--- src/rtl/round_judge.sv ---
// rtl/round_judge.sv - round referee: button sync/edge detect, round decision, rope position, match end (option macro ROUND_JUDGE_FOUL_EN)
module round_judge #(
    parameter int WIN_POS = 4
) (
    input  logic              clk,
    input  logic              rst,
    input  logic              pa,
    input  logic              pb,
    input  logic              clear,
    input  logic              leds_on,
    output logic              winrnd,
    output logic              winner,
    output logic signed [3:0] pos,
    output logic              match_over
);

    localparam logic signed [3:0] WIN_P = 4'(WIN_POS);
    localparam logic signed [3:0] WIN_N = -WIN_P;

    typedef enum logic [1:0] {
        IDLE    = 2'd0,
        ARMED   = 2'd1,
        DECIDED = 2'd2,
        OVER    = 2'd3
    } state_t;

    state_t state;
    state_t state_nxt;

    logic [1:0] sync_a;
    logic [1:0] sync_b;
    logic       hist_a;
    logic       hist_b;
    logic       press_a;
    logic       press_b;

    logic              dec_valid;
    logic              dec_winner;
    logic signed [3:0] pos_step;
    logic              pos_hit;

    // Two-flop synchronisers plus a history flop per button; a press is one rising edge.
    always_ff @(posedge clk) begin
        if (rst) begin
            sync_a <= 2'b00;
            sync_b <= 2'b00;
            hist_a <= 1'b0;
            hist_b <= 1'b0;
        end else begin
            sync_a <= {sync_a[0], pa};
            sync_b <= {sync_b[0], pb};
            hist_a <= sync_a[1];
            hist_b <= sync_b[1];
        end
    end

    assign press_a = sync_a[1] & ~hist_a;
    assign press_b = sync_b[1] & ~hist_b;

    always_ff @(posedge clk) begin
        if (rst) begin
            state <= IDLE;
        end else begin
            state <= state_nxt;
        end
    end

    always_comb begin
        state_nxt  = state;
        dec_valid  = 1'b0;
        dec_winner = winner;
        pos_step   = pos;
        pos_hit    = 1'b0;
        case (state)
            IDLE: begin
                if (!clear) begin
                    state_nxt = ARMED;
                end
            end
            ARMED: begin
                // clear takes priority: a round that is no longer armed cannot be decided
                if (clear) begin
                    state_nxt = IDLE;
                end else if (press_a ^ press_b) begin
                    if (leds_on) begin
                        dec_valid  = 1'b1;
                        dec_winner = press_b;
                    end
`ifdef ROUND_JUDGE_FOUL_EN
                    else begin
                        dec_valid  = 1'b1;
                        dec_winner = press_a;
                    end
`endif
                end
                if (dec_valid) begin
                    pos_step  = dec_winner ? (pos - 4'sd1) : (pos + 4'sd1);
                    pos_hit   = (pos_step == WIN_P) || (pos_step == WIN_N);
                    state_nxt = pos_hit ? OVER : DECIDED;
                end
            end
            DECIDED: begin
                if (clear) begin
                    state_nxt = IDLE;
                end
            end
            OVER: begin
                state_nxt = OVER;
            end
            default: begin
                state_nxt = IDLE;
            end
        endcase
    end

    always_ff @(posedge clk) begin
        if (rst) begin
            winrnd     <= 1'b0;
            winner     <= 1'b0;
            pos        <= 4'sd0;
            match_over <= 1'b0;
        end else begin
            winrnd <= dec_valid;
            if (dec_valid) begin
                winner <= dec_winner;
                pos    <= pos_step;
                if (pos_hit) begin
                    match_over <= 1'b1;
                end
            end
        end
    end

endmodule

--- config.mk ---
export PLATFORM = ihp-sg13g2
export DESIGN_NAME = round_judge
export DESIGN_NICKNAME = d
export VERILOG_FILES = /design/src/rtl/round_judge.sv
export SDC_FILE = /design/constraint.sdc
export NUM_CORES = 1
export LEC_CHECK = 0
export BUFFER_PORTS_ARGS = -buffer_cell sg13g2_buf_2
export CORE_AREA = 22 22 85 88
export DETAILED_ROUTE_END_ITERATION = 8
export DIE_AREA = 0 0 107 110
export PLACE_DENSITY_LB_ADDON = 0.05
export SYNTH_ARGS = -nofsm -noshare
export SYNTH_HDL_FRONTEND = slang
export SYNTH_SLANG_ARGS = --single-unit
--- constraint.sdc ---
create_clock -name clk -period 1 [get_ports clk]
set_input_delay 0 -clock clk [delete_from_list [all_inputs] [get_ports clk]]
set_output_delay 0 -clock clk [all_outputs]
set_load 0.01 [all_outputs]
* After elaboration in Yosys (flattened, before gate mapping)
Cells that the tools add are included.
Word-level totals: logic and storage cells 44, bits in registers 15
Cells by class: bitwise gates (word level) 5, reductions and logical operators 5, equality and inequality tests 6, add/subtract/negate cells 2, multiplexer cells 17
Operator list (number):
- $mux W1 | 12
- $pmux W2 S4 | 1
- $mux W2 | 3
- $add A4 B2 Y4 const B | 1
- $eq A2 B2 Y1 const B | 2
- $eq A4 B3 Y1 const B | 1
- $eq A4 B4 Y1 const B | 1
- $mux W4 | 1
- $reduce_and A2 Y1 | 2
- $sub A4 B2 Y4 const B | 1
- $reduce_and A3 Y1 | 1
- $and A1 B1 Y1 | 2
- $eq A2 B1 Y1 const B | 1
- $logic_not A2 Y1 | 1
- $ne A2 B2 Y1 const B | 1
- $not A1 Y1 | 2
- $logic_or A1 B1 Y1 | 1
- $xor A1 B1 Y1 | 1

* Logic depth before layout (Yosys ltp)
Gate-level depths: netlist of run 1.
word-level depth 12, depth in mapped cells 6, mapped depth without buffers 5

* Worst setup path after synthesis of run 1
Ideal clock, no wire load.
kind register to register, start point register pos[1], end point register pos[2], stages on the path, launching flop included 7, setup time 122 ps, slack 40 ps, clock period less this slack 960 ps, arrival time 838 ps, cells stage by stage dfrbpq_1 -> buf_1 -> and2_1 -> nand4_1 -> and2_1 -> or3_1 -> a21oi_1
On the way: cells in the longest elaborated chain, start to end 2, elaborated cells between the ends (all ways) 3, classes of those cells 2 x add/sub; 1 x mux
RTL lines:
- start: declaration | RTL line 13 | output logic signed [3:0] pos,
- start signal: assignment | RTL line 126 | pos <= pos_step;
- $add A4 B2 Y4 or $sub A4 B2 Y4 (tied branches) | RTL line 97 | pos_step = dec_winner ? (pos - 4'sd1) : (pos + 4'sd1);
- $mux W4 * | RTL line 97
Mark *: on every way between the ends. The rest lies on a longest branch, timed or not. A chain may end at the register's enable or synchronous reset.

* Final worst setup path of run 1
start point register sync_a[1], end point register pos[3]
On the way: cells in the longest elaborated chain, start to end 7, elaborated cells between the ends (all ways) 11, classes of those cells 8 x mux; 2 x bitwise; 1 x reduce/logical
RTL lines:
- start: declaration | RTL line 30 | logic [1:0] sync_a;
- start signal: assignment | RTL line 50 | sync_a <= {sync_a[0], pa};
- $and A1 B1 Y1 * | RTL line 57 | assign press_a = sync_a[1] & ~hist_a;
- $xor A1 B1 Y1 * | RTL line 84 | end else if (press_a ^ press_b) begin
- $mux W1 | RTL line 84
- $mux W1 | RTL line 82 | if (clear) begin
- $mux W1 (2 in a row) | RTL line 74 | case (state)
- $reduce_and A3 Y1 (no line)
Mark *: on every way between the ends. The rest lies on a longest branch, timed or not. The select of a mux whose other input is x is not followed.

==> flow_summary.html, run 1 <==
<table>
<tr><th>Metric</th><th>Value</th></tr>
<tr><th colspan="2">Power</th></tr>
<tr><td>Power per unit of standard cell area</td><td>631 mW/mm^2</td></tr>
<tr><td>Leakage</td><td>145 nW</td></tr>
<tr><td>Peak supply drop</td><td>2.88 mV</td></tr>
<tr><td>Total power</td><td>0.00113 W</td></tr>
<tr><th colspan="2">Route</th></tr>
<tr><td>1st-pass router iterations</td><td>4</td></tr>
<tr><td>Count of vias placed by the detailed router</td><td>665</td></tr>
<tr><td>Wirelength, routed</td><td>2490 um</td></tr>
<tr><td># DRC</td><td>0</td></tr>
<tr><td>Remaining antenna violation count after routing</td><td>0</td></tr>
<tr><td>Post-detailed-route wirelength per cell</td><td>19.2 um</td></tr>
<tr><td>Iter 0 DRT Violations</td><td>11</td></tr>
<tr><td>Number of vias per cell</td><td>5.12</td></tr>
<tr><th colspan="2">Timing</th></tr>
<tr><td>Fmax achieved</td><td>1020 MHz</td></tr>
<tr><td>Pins over their fanout limit</td><td>0</td></tr>
<tr><td>Final critical-path share of the clock period</td><td>97.8%</td></tr>
<tr><td>Final hold vios</td><td>0</td></tr>
<tr><td>Layout Skew</td><td>0.00762 ns</td></tr>
<tr><td>RSZ-0062 raised after global routing</td><td>yes</td></tr>
<tr><td>Fin worst setup slack</td><td>0.0218 ns</td></tr>
<tr><td>Worst slew pin tran</td><td>0.163 ns</td></tr>
<tr><td>Normalized max-slew margin</td><td>93.5%</td></tr>
<tr><td>Setup-violating endpoint count in the final report</td><td>0</td></tr>
<tr><td>Period minus WS final</td><td>0.978 ns</td></tr>
<tr><td>Count of final max-slew check failures</td><td>0</td></tr>
<tr><th colspan="2">Cells and area</th></tr>
<tr><td>Filler cells</td><td>262</td></tr>
<tr><td>Highest-count cells in the layout ignoring fill and taps</td><td>18 x sg13g2_buf_2, 15 x sg13g2_tiehi, 14 x sg13g2_dfrbpq_1, 14 x sg13g2_buf_1, 8 x sg13g2_nand4_1</td></tr>
<tr><td>Final non-filler cell area</td><td>0.00180 mm^2</td></tr>
<tr><td>Count of nets after finishing</td><td>137</td></tr>
<tr><td>Most common cell after layout, fill and taps aside</td><td>sg13g2_buf_2</td></tr>
<tr><td>Share of final-layout standard cells stronger than drive strength 1</td><td>19.2%</td></tr>
<tr><td>Antenna Diode Count</td><td>0</td></tr>
<tr><td>Post-synthesis to final-layout area growth</td><td>30.9%</td></tr>
<tr><th colspan="2">Outcome</th></tr>
<tr><td>Result of the run</td><td>completed</td></tr>
<tr><th colspan="2">Synthesis</th></tr>
<tr><td>Post-synthesis xor/xnor area fraction</td><td>4.23%</td></tr>
<tr><td>Dominant cell type by area after synthesis</td><td>sg13g2_dfrbpq_1</td></tr>
<tr><td>Synthesized cell area</td><td>0.00137 mm^2</td></tr>
<tr><td>Dominant combinational cell family by area after synthesis</td><td>simple AND/OR/NAND/NOR gates</td></tr>
<tr><td>Post-synthesis average cell area</td><td>16.8 um^2</td></tr>
<tr><td>Portion of the post-synthesis area used by sequential elements</td><td>53.5%</td></tr>
<tr><td>Count of warnings emitted by yosys</td><td>1</td></tr>
<tr><td>Post-synthesis compound-gate area fraction</td><td>10.3%</td></tr>
<tr><td>Count of distinct cell types in the synthesized netlist</td><td>22</td></tr>
<tr><td>Proportion of netlist area held by the largest area contributor</td><td>53.5%</td></tr>
<tr><td>Post-synthesis simple-gate area fraction</td><td>28.8%</td></tr>
<tr><td>Dominant cells by area after synthesis</td><td>sg13g2_dfrbpq_1 54%, sg13g2_nand4_1 6.3%, sg13g2_nor2b_1 4.6%</td></tr>
<tr><td>Flops &amp; latches, synth</td><td>15</td></tr>
<tr><td>Mux contribution to synthesized area</td><td>0%</td></tr>
<tr><td>Number of instances in the synthesized netlist</td><td>82</td></tr>
<tr><th colspan="2">Worst setup path</th></tr>
<tr><td>Worst setup path category</td><td>reg2reg</td></tr>
<tr><td>CP arrival</td><td>1.05 ns</td></tr>
<tr><td>Family of cells with the greatest summed delay on the critical path</td><td>simple AND/OR/NAND/NOR gates</td></tr>
<tr><td>Number of cells on the worst reg-to-reg path</td><td>6</td></tr>
<tr><td>Endpoint required time on the critical path</td><td>1.07 ns</td></tr>
<tr><td>Worst flop-to-flop path startpoint</td><td>sync_a[1]</td></tr>
<tr><td>Slowest cell on the critical path</td><td>sg13g2_dfrbpq_2</td></tr>
<tr><td>Ordered list of cells on the worst path</td><td>nor2b_2, buf_2, nand4_1, a21oi_2, xnor2_1, nor2_1</td></tr>
<tr><td>Worst setup SP type</td><td>flop</td></tr>
<tr><td>Worst-case register-to-register setup slack</td><td>0.02 ns</td></tr>
<tr><td>R2R Path End</td><td>pos[3]</td></tr>
<tr><td>Critical path buffer and inverter count</td><td>1</td></tr>
<tr><td>Worst-path maximum fanout</td><td>5</td></tr>
<tr><td>Critical path capture point type</td><td>flop</td></tr>
<tr><td>Longest individual stage delay on the worst path</td><td>0.20 ns</td></tr>
<tr><th colspan="2">Floorplan</th></tr>
<tr><td>Die area</td><td>0.0118 mm^2</td></tr>
<tr><td>Total core area</td><td>0.00404 mm^2</td></tr>
<tr><td>Effective utilization at floorplan</td><td>34.0%</td></tr>
<tr><td>Number of cell rows</td><td>17</td></tr>
<tr><td>Die extent in y</td><td>110 um</td></tr>
<tr><td>Chip width</td><td>107 um</td></tr>
<tr><td>Tap cells</td><td>0</td></tr>
<tr><td>IO Pins</td><td>13</td></tr>
<tr><th colspan="2">Clock network</th></tr>
<tr><td>Latest clock arrival within the worst-skew pair</td><td>0.19 ns</td></tr>
<tr><td>Clock tree root driver cell</td><td>sg13g2_buf_2</td></tr>
<tr><td>Clock buffer count from CTS</td><td>5</td></tr>
<tr><td>Total number of H-tree levels</td><td>2</td></tr>
<tr><td>Clock sink count</td><td>15</td></tr>
<tr><td>Maximum clock insertion buffer count</td><td>2</td></tr>
<tr><td>TritonCTS clock tree</td><td>done</td></tr>
<tr><td>Worst-path clk slew</td><td>0.05 ns</td></tr>
<tr><th colspan="2">Global routing</th></tr>
<tr><td>Initial antenna violation count</td><td>0</td></tr>
<tr><td>GRT Residual Overflow</td><td>0</td></tr>
<tr><td>Total routing usage reported by global routing</td><td>3.20%</td></tr>
<tr><td>Via count of the first global-routing pass</td><td>626</td></tr>
<tr><td>Wire length of the first global-routing pass</td><td>3850 um</td></tr>
<tr><td>Maximum number of pins on one net before global-route repair</td><td>9</td></tr>
<tr><th colspan="2">Min path</th></tr>
<tr><td>Cell count of the worst hold path</td><td>5</td></tr>
<tr><td>Worst min-delay path category</td><td>in2reg</td></tr>
<tr><td>Start point of the worst hold path</td><td>clear</td></tr>
<tr><td>Capture endpoint of the worst hold path</td><td>state[0]</td></tr>
<tr><th colspan="2">Placed design</th></tr>
<tr><td>DP Wirelength</td><td>1810 um</td></tr>
<tr><td>Pre-CTS WS</td><td>0.0319 ns</td></tr>
<tr><td>I/O Buffers</td><td>12</td></tr>
<tr><td>Weighted congestion reported at the end of routability-driven placement</td><td>0.470</td></tr>
<tr><td>Area of placed instances</td><td>0.00164 mm^2</td></tr>
<tr><th colspan="2">Flow run</th></tr>
<tr><td>Number of max-cap violations</td><td>0</td></tr>
</table>
-- synth_stat cells, drive strengths merged --
| cell | instances |
|---|---|
| tiehi | 1 |
| nand4 | 8 |
| and4 | 1 |
| buf | 2 |
| or3 | 1 |
| nor2b | 10 |
| nor3 | 3 |
| dfrbpq | 15 |
| nand3 | 2 |
| a22oi | 1 |
| xnor2 | 4 |
| and2 | 3 |
| or2 | 2 |
| nand3b | 1 |
| nand2b | 2 |
| a21o | 1 |
| a21oi | 6 |
| inv | 4 |
| nand2 | 1 |
| o21ai | 7 |
| nor2 | 7 |
-- routing by layer --
| layer | track usage [%] | wire, um | vias up | share of wire (%) |
|---|---|---|---|---|
| Metal5 | 0 | 0 | - | 0 |
| Metal4 | 0 | 43 | 0 | 1.7 |
| Metal3 | 4.59 | 985 | 6 | 39 |
| Metal2 | 8.66 | 1470 | 281 | 59 |
| Metal1 | - | - | 378 | - |
-- state kept, by name, summed over array words and instances (netlist names) --
signal      count
winrnd          1
sync_b          2
winner          1
pos             4
hist_a          1
hist_b          1
sync_a          2
match_over      1
state           2
-- worst max path at each step --
stage | start | end | slack [ns] | depth (start not counted)
final | sync_a[1] | pos[3] | 0.02 | 6
after global routing | sync_a[1] | pos[3] | -0.03 | 6
after CTS | sync_b[1] | pos[3] | 0.02 | 6
after detailed placement | sync_b[1] | pos[3] | 0.03 | 6
after global placement | sync_b[1] | state[0] | 0.03 | 5
after floorplan | pos[1] | pos[2] | 0.04 | 6
-- kinds of logic (layout without fill, tap and decap cells) --
kind of cell           after synthesis  count (layout)
AO/OA/AOI/OAI                       15              15
XOR/XNOR                             4               4
buffers and inverters                6              40
flip-flops                          15              15
other                                1              15
AND/OR/NAND/NOR                     41              41
-- layout make-up --
cell class,instances,area (um^2),area share (%)
Multi-Input combinational cell,60,611,34.0
Clock buffer,5,45.4,2.52
Tie cell,15,109,6.05
Timing Repair Buffer,30,269,14.9
Clock inverter,1,5.44,0.303
Inverter,4,21.8,1.21
Sequential cell,15,737,41.0
-- power by group --
part           total [W]  internal (W)  switching, W
registers       0.000828      0.000823    0.00000493
logic          0.0000677     0.0000329     0.0000348
clock network   0.000238      0.000102      0.000136
total            0.00113      0.000958      0.000176
-- metrics by stage --
step	std cells	util, %	TNS [ns]	hold WS [ns]
final	130	44.5	0	0.106
after global placement	116	40.6	0	0.157
after CTS	125	43.1	0	0.0889
after global routing	130	44.5	-0.0639	0.116
after floorplan	96	-	0	0.0527
after detailed placement	116	40.6	0	0.156
-- worst min-delay path, stage by stage --
cell	delay, ns
sg13g2_buf_2	0.06
sg13g2_inv_1	0.04
sg13g2_o21ai_1	0.04
sg13g2_or2_1	0.07
sg13g2_a21oi_1	0.05
-- repair_timing --
item	4_1_cts	5_1_grt
setup endpoints to repair	0	5
resized for setup	0	4
hold endpoints to repair	5	0
hold buffers	3	0
setup buffers	0	5
Note: power is estimated with default switching activity, not from simulation.
==> run 2: changes to the inputs <==
--- a/config.mk
+++ b/config.mk
@@ -5,8 +5,10 @@
 export SDC_FILE = /design/constraint.sdc
 export NUM_CORES = 1
 export LEC_CHECK = 0
+export ABC_AREA = 1
 export BUFFER_PORTS_ARGS = -buffer_cell sg13g2_buf_2
 export CORE_AREA = 22 22 85 88
+export CTS_CLUSTER_SIZE = 8
 export DETAILED_ROUTE_END_ITERATION = 8
 export DIE_AREA = 0 0 107 110
 export PLACE_DENSITY_LB_ADDON = 0.05
==> run 2 against run 1 <==
The run now ends with negative setup slack unresolved. Synthesized cell count grew 4.9%. Clock skew is 0.0054 ns lower. Clock power about the same. Sequential share of layout area decreased by 0.51 points. Combinational power up 8.1%. Final cell count rose by 3.8%. Count of clock-buffer cells in the layout unchanged. Maximum frequency down 7.1%. Non-clock buffer count unchanged. Total power grew 0.73%.
==> flow_summary.html, run 2 <==
<table>
<tr><th>Metric</th><th>Value</th></tr>
<tr><th colspan="2">Power</th></tr>
<tr><td>Power per unit of standard cell area</td><td>623 mW/mm^2 (-1.3%)</td></tr>
<tr><td>Peak supply drop</td><td>4.88 mV (+69%)</td></tr>
<tr><td>Leakage</td><td>146 nW (+1.2%)</td></tr>
<tr><th colspan="2">Cells and area</th></tr>
<tr><td>Largest reg by FF count</td><td>pos</td></tr>
<tr><td>Share of final-layout standard cells stronger than drive strength 1</td><td>34.1% (+15 points)</td></tr>
<tr><td>Post-synthesis to final-layout area growth</td><td>35.7%</td></tr>
<tr><td>Count of nets after finishing</td><td>142 (+3.6%)</td></tr>
<tr><td>Antenna Diode Count</td><td>0 (unchanged)</td></tr>
<tr><td>Final non-filler cell area</td><td>0.00183 mm^2 (+2.0%)</td></tr>
<tr><td>Final instance count without filler cells</td><td>135 (+3.8%)</td></tr>
<tr><td>Most common cell after layout, fill and taps aside</td><td>sg13g2_buf_2</td></tr>
<tr><td>Highest-count cells in the layout ignoring fill and taps</td><td>20 x sg13g2_buf_2, 15 x sg13g2_tiehi, 11 x sg13g2_dfrbpq_1</td></tr>
<tr><td>Share of the core filled with cells</td><td>45.4% (+0.90 points)</td></tr>
<tr><td>Max reg flops</td><td>4 (unchanged)</td></tr>
<tr><th colspan="2">Timing</th></tr>
<tr><td>Normalized max-slew margin</td><td>93.5% (about the same)</td></tr>
<tr><td>RSZ-0062 raised after global routing</td><td>yes</td></tr>
<tr><td>Final hold vios</td><td>0 (unchanged)</td></tr>
<tr><td>Setup-violating endpoint count in the final report</td><td>5 (+5)</td></tr>
<tr><td>Fmax achieved</td><td>950 MHz (-7.1%)</td></tr>
<tr><td>Period minus WS final</td><td>1.05 ns (+0.0745 ns)</td></tr>
<tr><td>Pins over their fanout limit</td><td>0 (unchanged)</td></tr>
<tr><td>Layout Skew</td><td>0.00222 ns (-0.00539 ns)</td></tr>
<tr><td>WHS</td><td>0.0885 ns (-0.0174 ns)</td></tr>
<tr><td>Final critical-path share of the clock period</td><td>105% (+7.4 points)</td></tr>
<tr><td>Fin worst setup slack</td><td>-0.0527 ns (-0.0745 ns)</td></tr>
<tr><td>Worst slew pin tran</td><td>0.163 ns (+0.000250 ns)</td></tr>
<tr><td>Count of final max-slew check failures</td><td>0 (unchanged)</td></tr>
<tr><th colspan="2">Floorplan</th></tr>
<tr><td>Total core area</td><td>0.00404 mm^2 (unchanged)</td></tr>
<tr><td>Chip width</td><td>107 um (unchanged)</td></tr>
<tr><td>Number of cell rows</td><td>17 (unchanged)</td></tr>
<tr><td>Die area</td><td>0.0118 mm^2 (unchanged)</td></tr>
<tr><td>Effective utilization at floorplan</td><td>33.5% (-0.54 points)</td></tr>
<tr><td>IO Pins</td><td>13 (unchanged)</td></tr>
<tr><td>Tap cells</td><td>0 (unchanged)</td></tr>
<tr><td>Die extent in y</td><td>110 um (unchanged)</td></tr>
<tr><th colspan="2">Flow run</th></tr>
<tr><td>Number of max-cap violations</td><td>0 (unchanged)</td></tr>
<tr><th colspan="2">Clock network</th></tr>
<tr><td>TritonCTS clock tree</td><td>done</td></tr>
<tr><td>Clock sink count</td><td>15 (unchanged)</td></tr>
<tr><td>Total number of H-tree levels</td><td>2 (unchanged)</td></tr>
<tr><td>Clock tree root driver cell</td><td>sg13g2_buf_2</td></tr>
<tr><td>Maximum clock insertion buffer count</td><td>2 (unchanged)</td></tr>
<tr><td>Clock buffer count from CTS</td><td>5 (unchanged)</td></tr>
<tr><td>Latest clock arrival within the worst-skew pair</td><td>0.18 ns (about the same)</td></tr>
<tr><td>Worst-path clk slew</td><td>0.05 ns (about the same)</td></tr>
<tr><th colspan="2">Route</th></tr>
<tr><td>DRT Metal2 WL</td><td>1340 um (-8.3%)</td></tr>
<tr><td>Number of vias per cell</td><td>4.60 (-10%)</td></tr>
<tr><td>1st-pass router iterations</td><td>4 (unchanged)</td></tr>
<tr><td># DRC</td><td>0 (unchanged)</td></tr>
<tr><td>Count of vias placed by the detailed router</td><td>621 (-6.6%)</td></tr>
<tr><td>Wirelength, routed</td><td>2320 um (-7.2%)</td></tr>
<tr><td>Iter 0 DRT Violations</td><td>18 (+7)</td></tr>
<tr><td>Post-detailed-route wirelength per cell</td><td>17.1 um (-11%)</td></tr>
<tr><td>Metal3 Routed Length</td><td>949 um (-3.7%)</td></tr>
<tr><td>Highest routed metal layer</td><td>Metal4</td></tr>
<tr><td>Remaining antenna violation count after routing</td><td>0 (unchanged)</td></tr>
<tr><td>Metal4 WL</td><td>21 um (-51%)</td></tr>
<tr><th colspan="2">Placed design</th></tr>
<tr><td>Total instance count after detailed placement</td><td>120 (+3.4%)</td></tr>
<tr><td>I/O Buffers</td><td>12 (unchanged)</td></tr>
<tr><td>DP Wirelength</td><td>1710 um (-5.6%)</td></tr>
<tr><td>Area of placed instances</td><td>0.00163 mm^2 (-0.88%)</td></tr>
<tr><td>Weighted congestion reported at the end of routability-driven placement</td><td>0.481 (+2.4%)</td></tr>
<tr><td>Pre-CTS WS</td><td>-0.0929 ns (-0.125 ns)</td></tr>
<tr><th colspan="2">Worst setup path</th></tr>
<tr><td>CP arrival</td><td>1.12 ns (+0.07 ns)</td></tr>
<tr><td>Critical path capture point type</td><td>flop</td></tr>
<tr><td>Endpoint required time on the critical path</td><td>1.06 ns (about the same)</td></tr>
<tr><td>Worst setup path category</td><td>reg2reg</td></tr>
<tr><td>Worst-path maximum fanout</td><td>3 (-2)</td></tr>
<tr><td>Worst flop-to-flop path startpoint</td><td>sync_a[1]</td></tr>
<tr><td>Worst setup SP type</td><td>flop</td></tr>
<tr><td>Launch point of the critical path</td><td>sync_a[1]</td></tr>
<tr><th colspan="2">Synthesis</th></tr>
<tr><td>Portion of the post-synthesis area used by sequential elements</td><td>54.4% (+0.86 points)</td></tr>
<tr><td>Synth cell count leaders</td><td>15 x sg13g2_dfrbpq_1, 11 x sg13g2_nand2_1, 9 x sg13g2_a21oi_1, 9 x sg13g2_inv_1, 6 x sg13g2_nor2_1</td></tr>
<tr><td>Flops &amp; latches, synth</td><td>15 (unchanged)</td></tr>
<tr><td>Proportion of netlist area held by the largest area contributor</td><td>54.4% (+0.86 points)</td></tr>
<tr><td>Count of distinct cell types in the synthesized netlist</td><td>20 (-9.1%)</td></tr>
<tr><td>Primary flip-flop cell chosen by synthesis mapping</td><td>sg13g2_dfrbpq_1</td></tr>
<tr><td>Synthesized cell area</td><td>0.00135 mm^2 (-1.6%)</td></tr>
<tr><td>Post-synthesis average cell area</td><td>15.7 um^2 (-6.2%)</td></tr>
<tr><td>Dominant cell type by area after synthesis</td><td>sg13g2_dfrbpq_1</td></tr>
<tr><td>Count of warnings emitted by yosys</td><td>1 (unchanged)</td></tr>
<tr><td>Dominant cells by area after synthesis</td><td>sg13g2_dfrbpq_1 54%, sg13g2_a21oi_1 6.0%, sg13g2_nand2_1 5.9%</td></tr>
<tr><td>Most used standard cell by instance count after synthesis</td><td>sg13g2_dfrbpq_1</td></tr>
<tr><td>Number of instances in the synthesized netlist</td><td>86 (+4.9%)</td></tr>
<tr><th colspan="2">Global routing</th></tr>
<tr><td>Initial antenna violation count</td><td>0 (unchanged)</td></tr>
<tr><td>Maximum number of pins on one net before global-route repair</td><td>8 (-1)</td></tr>
<tr><td>GRT Residual Overflow</td><td>0 (unchanged)</td></tr>
<tr><td>Total routing usage reported by global routing</td><td>3.21% (+0.0090 points)</td></tr>
<tr><td>Via count of the first global-routing pass</td><td>699 (+12%)</td></tr>
<tr><td>Wire length of the first global-routing pass</td><td>3870 um (+0.55%)</td></tr>
<tr><th colspan="2">Min path</th></tr>
<tr><td>Worst min-delay path category</td><td>in2reg</td></tr>
<tr><td>Start point of the worst hold path</td><td>clear</td></tr>
<tr><th colspan="2">Outcome</th></tr>
<tr><td>Failing checks</td><td>negative setup slack</td></tr>
<tr><td>Result of the run</td><td>complete, but fails checks</td></tr>
</table>
==> run 2: cell count changes in the layout (fill, tap and decap cells not counted), moves of 4 or more <==
cell,delta
sg13g2_o21ai_1,-4
sg13g2_nand4_1,-6
sg13g2_nor2_2,+5
sg13g2_nand2_2,+7
sg13g2_nand2_1,+7
sg13g2_buf_1,-4
==> run 2: cell families after synthesis <==
logic type,Yosys count,share of synthesized area [%]
xor+xnor,2,2.15
simple gates,40,26.2
flops,15,54.4
buf+inv,13,5.77
compound gates,15,11.0
other cells,1,0.537
==> run 2: final timing paths <==
| path | endpoint | slack (ns) | cells past startpoint |
|---|---|---|---|
| min reg2reg | sync_b[1] | 0.26 | 1 |
| min | state[1] | 0.09 | 4 |
| max | match_over | -0.05 | 9 |
| max reg2reg | match_over | -0.05 | 9 |
==> run 2: layer usage <==
layer | GRT usage (%) | vias up
Metal1 | - | 365
Metal2 | 8.13 | 250
Metal3 | 5.03 | 6
Metal4 | 0 | 0
Metal5 | 0 | -
==> run 2: what timing repair did <==
| action | CTS | global route |
|---|---|---|
| pin swaps | 1 | 5 |
| endpoints found under the hold margin | 5 | 0 |
| setup buffers | 3 | 3 |
| setup endpoints to repair | 5 | 9 |
| gates resized for setup | 1 | 17 |
| hold buffers | 4 | 0 |
==> run 2: power by group <==
part | internal (W) | switching [W]
combinational | 0.0000348 | 0.0000384
sequential | 0.000827 | 0.00000476
clock | 0.000102 | 0.000135
==> run 2: final cells by class <==
| class | instances | area, um^2 |
|---|---|---|
| Fill cell | 250 | 2210 |
| Sequential cell | 15 | 742 |
| Multi-Input combinational cell | 57 | 562 |
| Timing Repair Buffer | 30 | 288 |
| Tie cell | 15 | 109 |
| Inverter | 12 | 81.6 |
| Clock buffer | 5 | 45.4 |
| Clock inverter | 1 | 5.44 |
==> run 2: worst max-delay path, stage by stage, from the launching register on <==
cell and delay (ns):
sg13g2_dfrbpq_2 0.21, sg13g2_inv_4 0.03, sg13g2_nor2_2 0.04, sg13g2_nand3_1 0.13, sg13g2_nand2_2 0.07, sg13g2_nand2_2 0.06
sg13g2_xnor2_1 0.15, sg13g2_nand2_2 0.08, sg13g2_nand3b_1 0.10, sg13g2_a21oi_1 0.07
==> run 2: through the flow <==
stage | TNS [ns] | power (W)
after global placement | -0.279 | 0.000899
after global routing | -0.807 | 0.00120
after floorplan | 0 | 0.000879
final | -0.202 | 0.00114
after detailed placement | -0.298 | 0.000899
after CTS | -0.294 | 0.00115
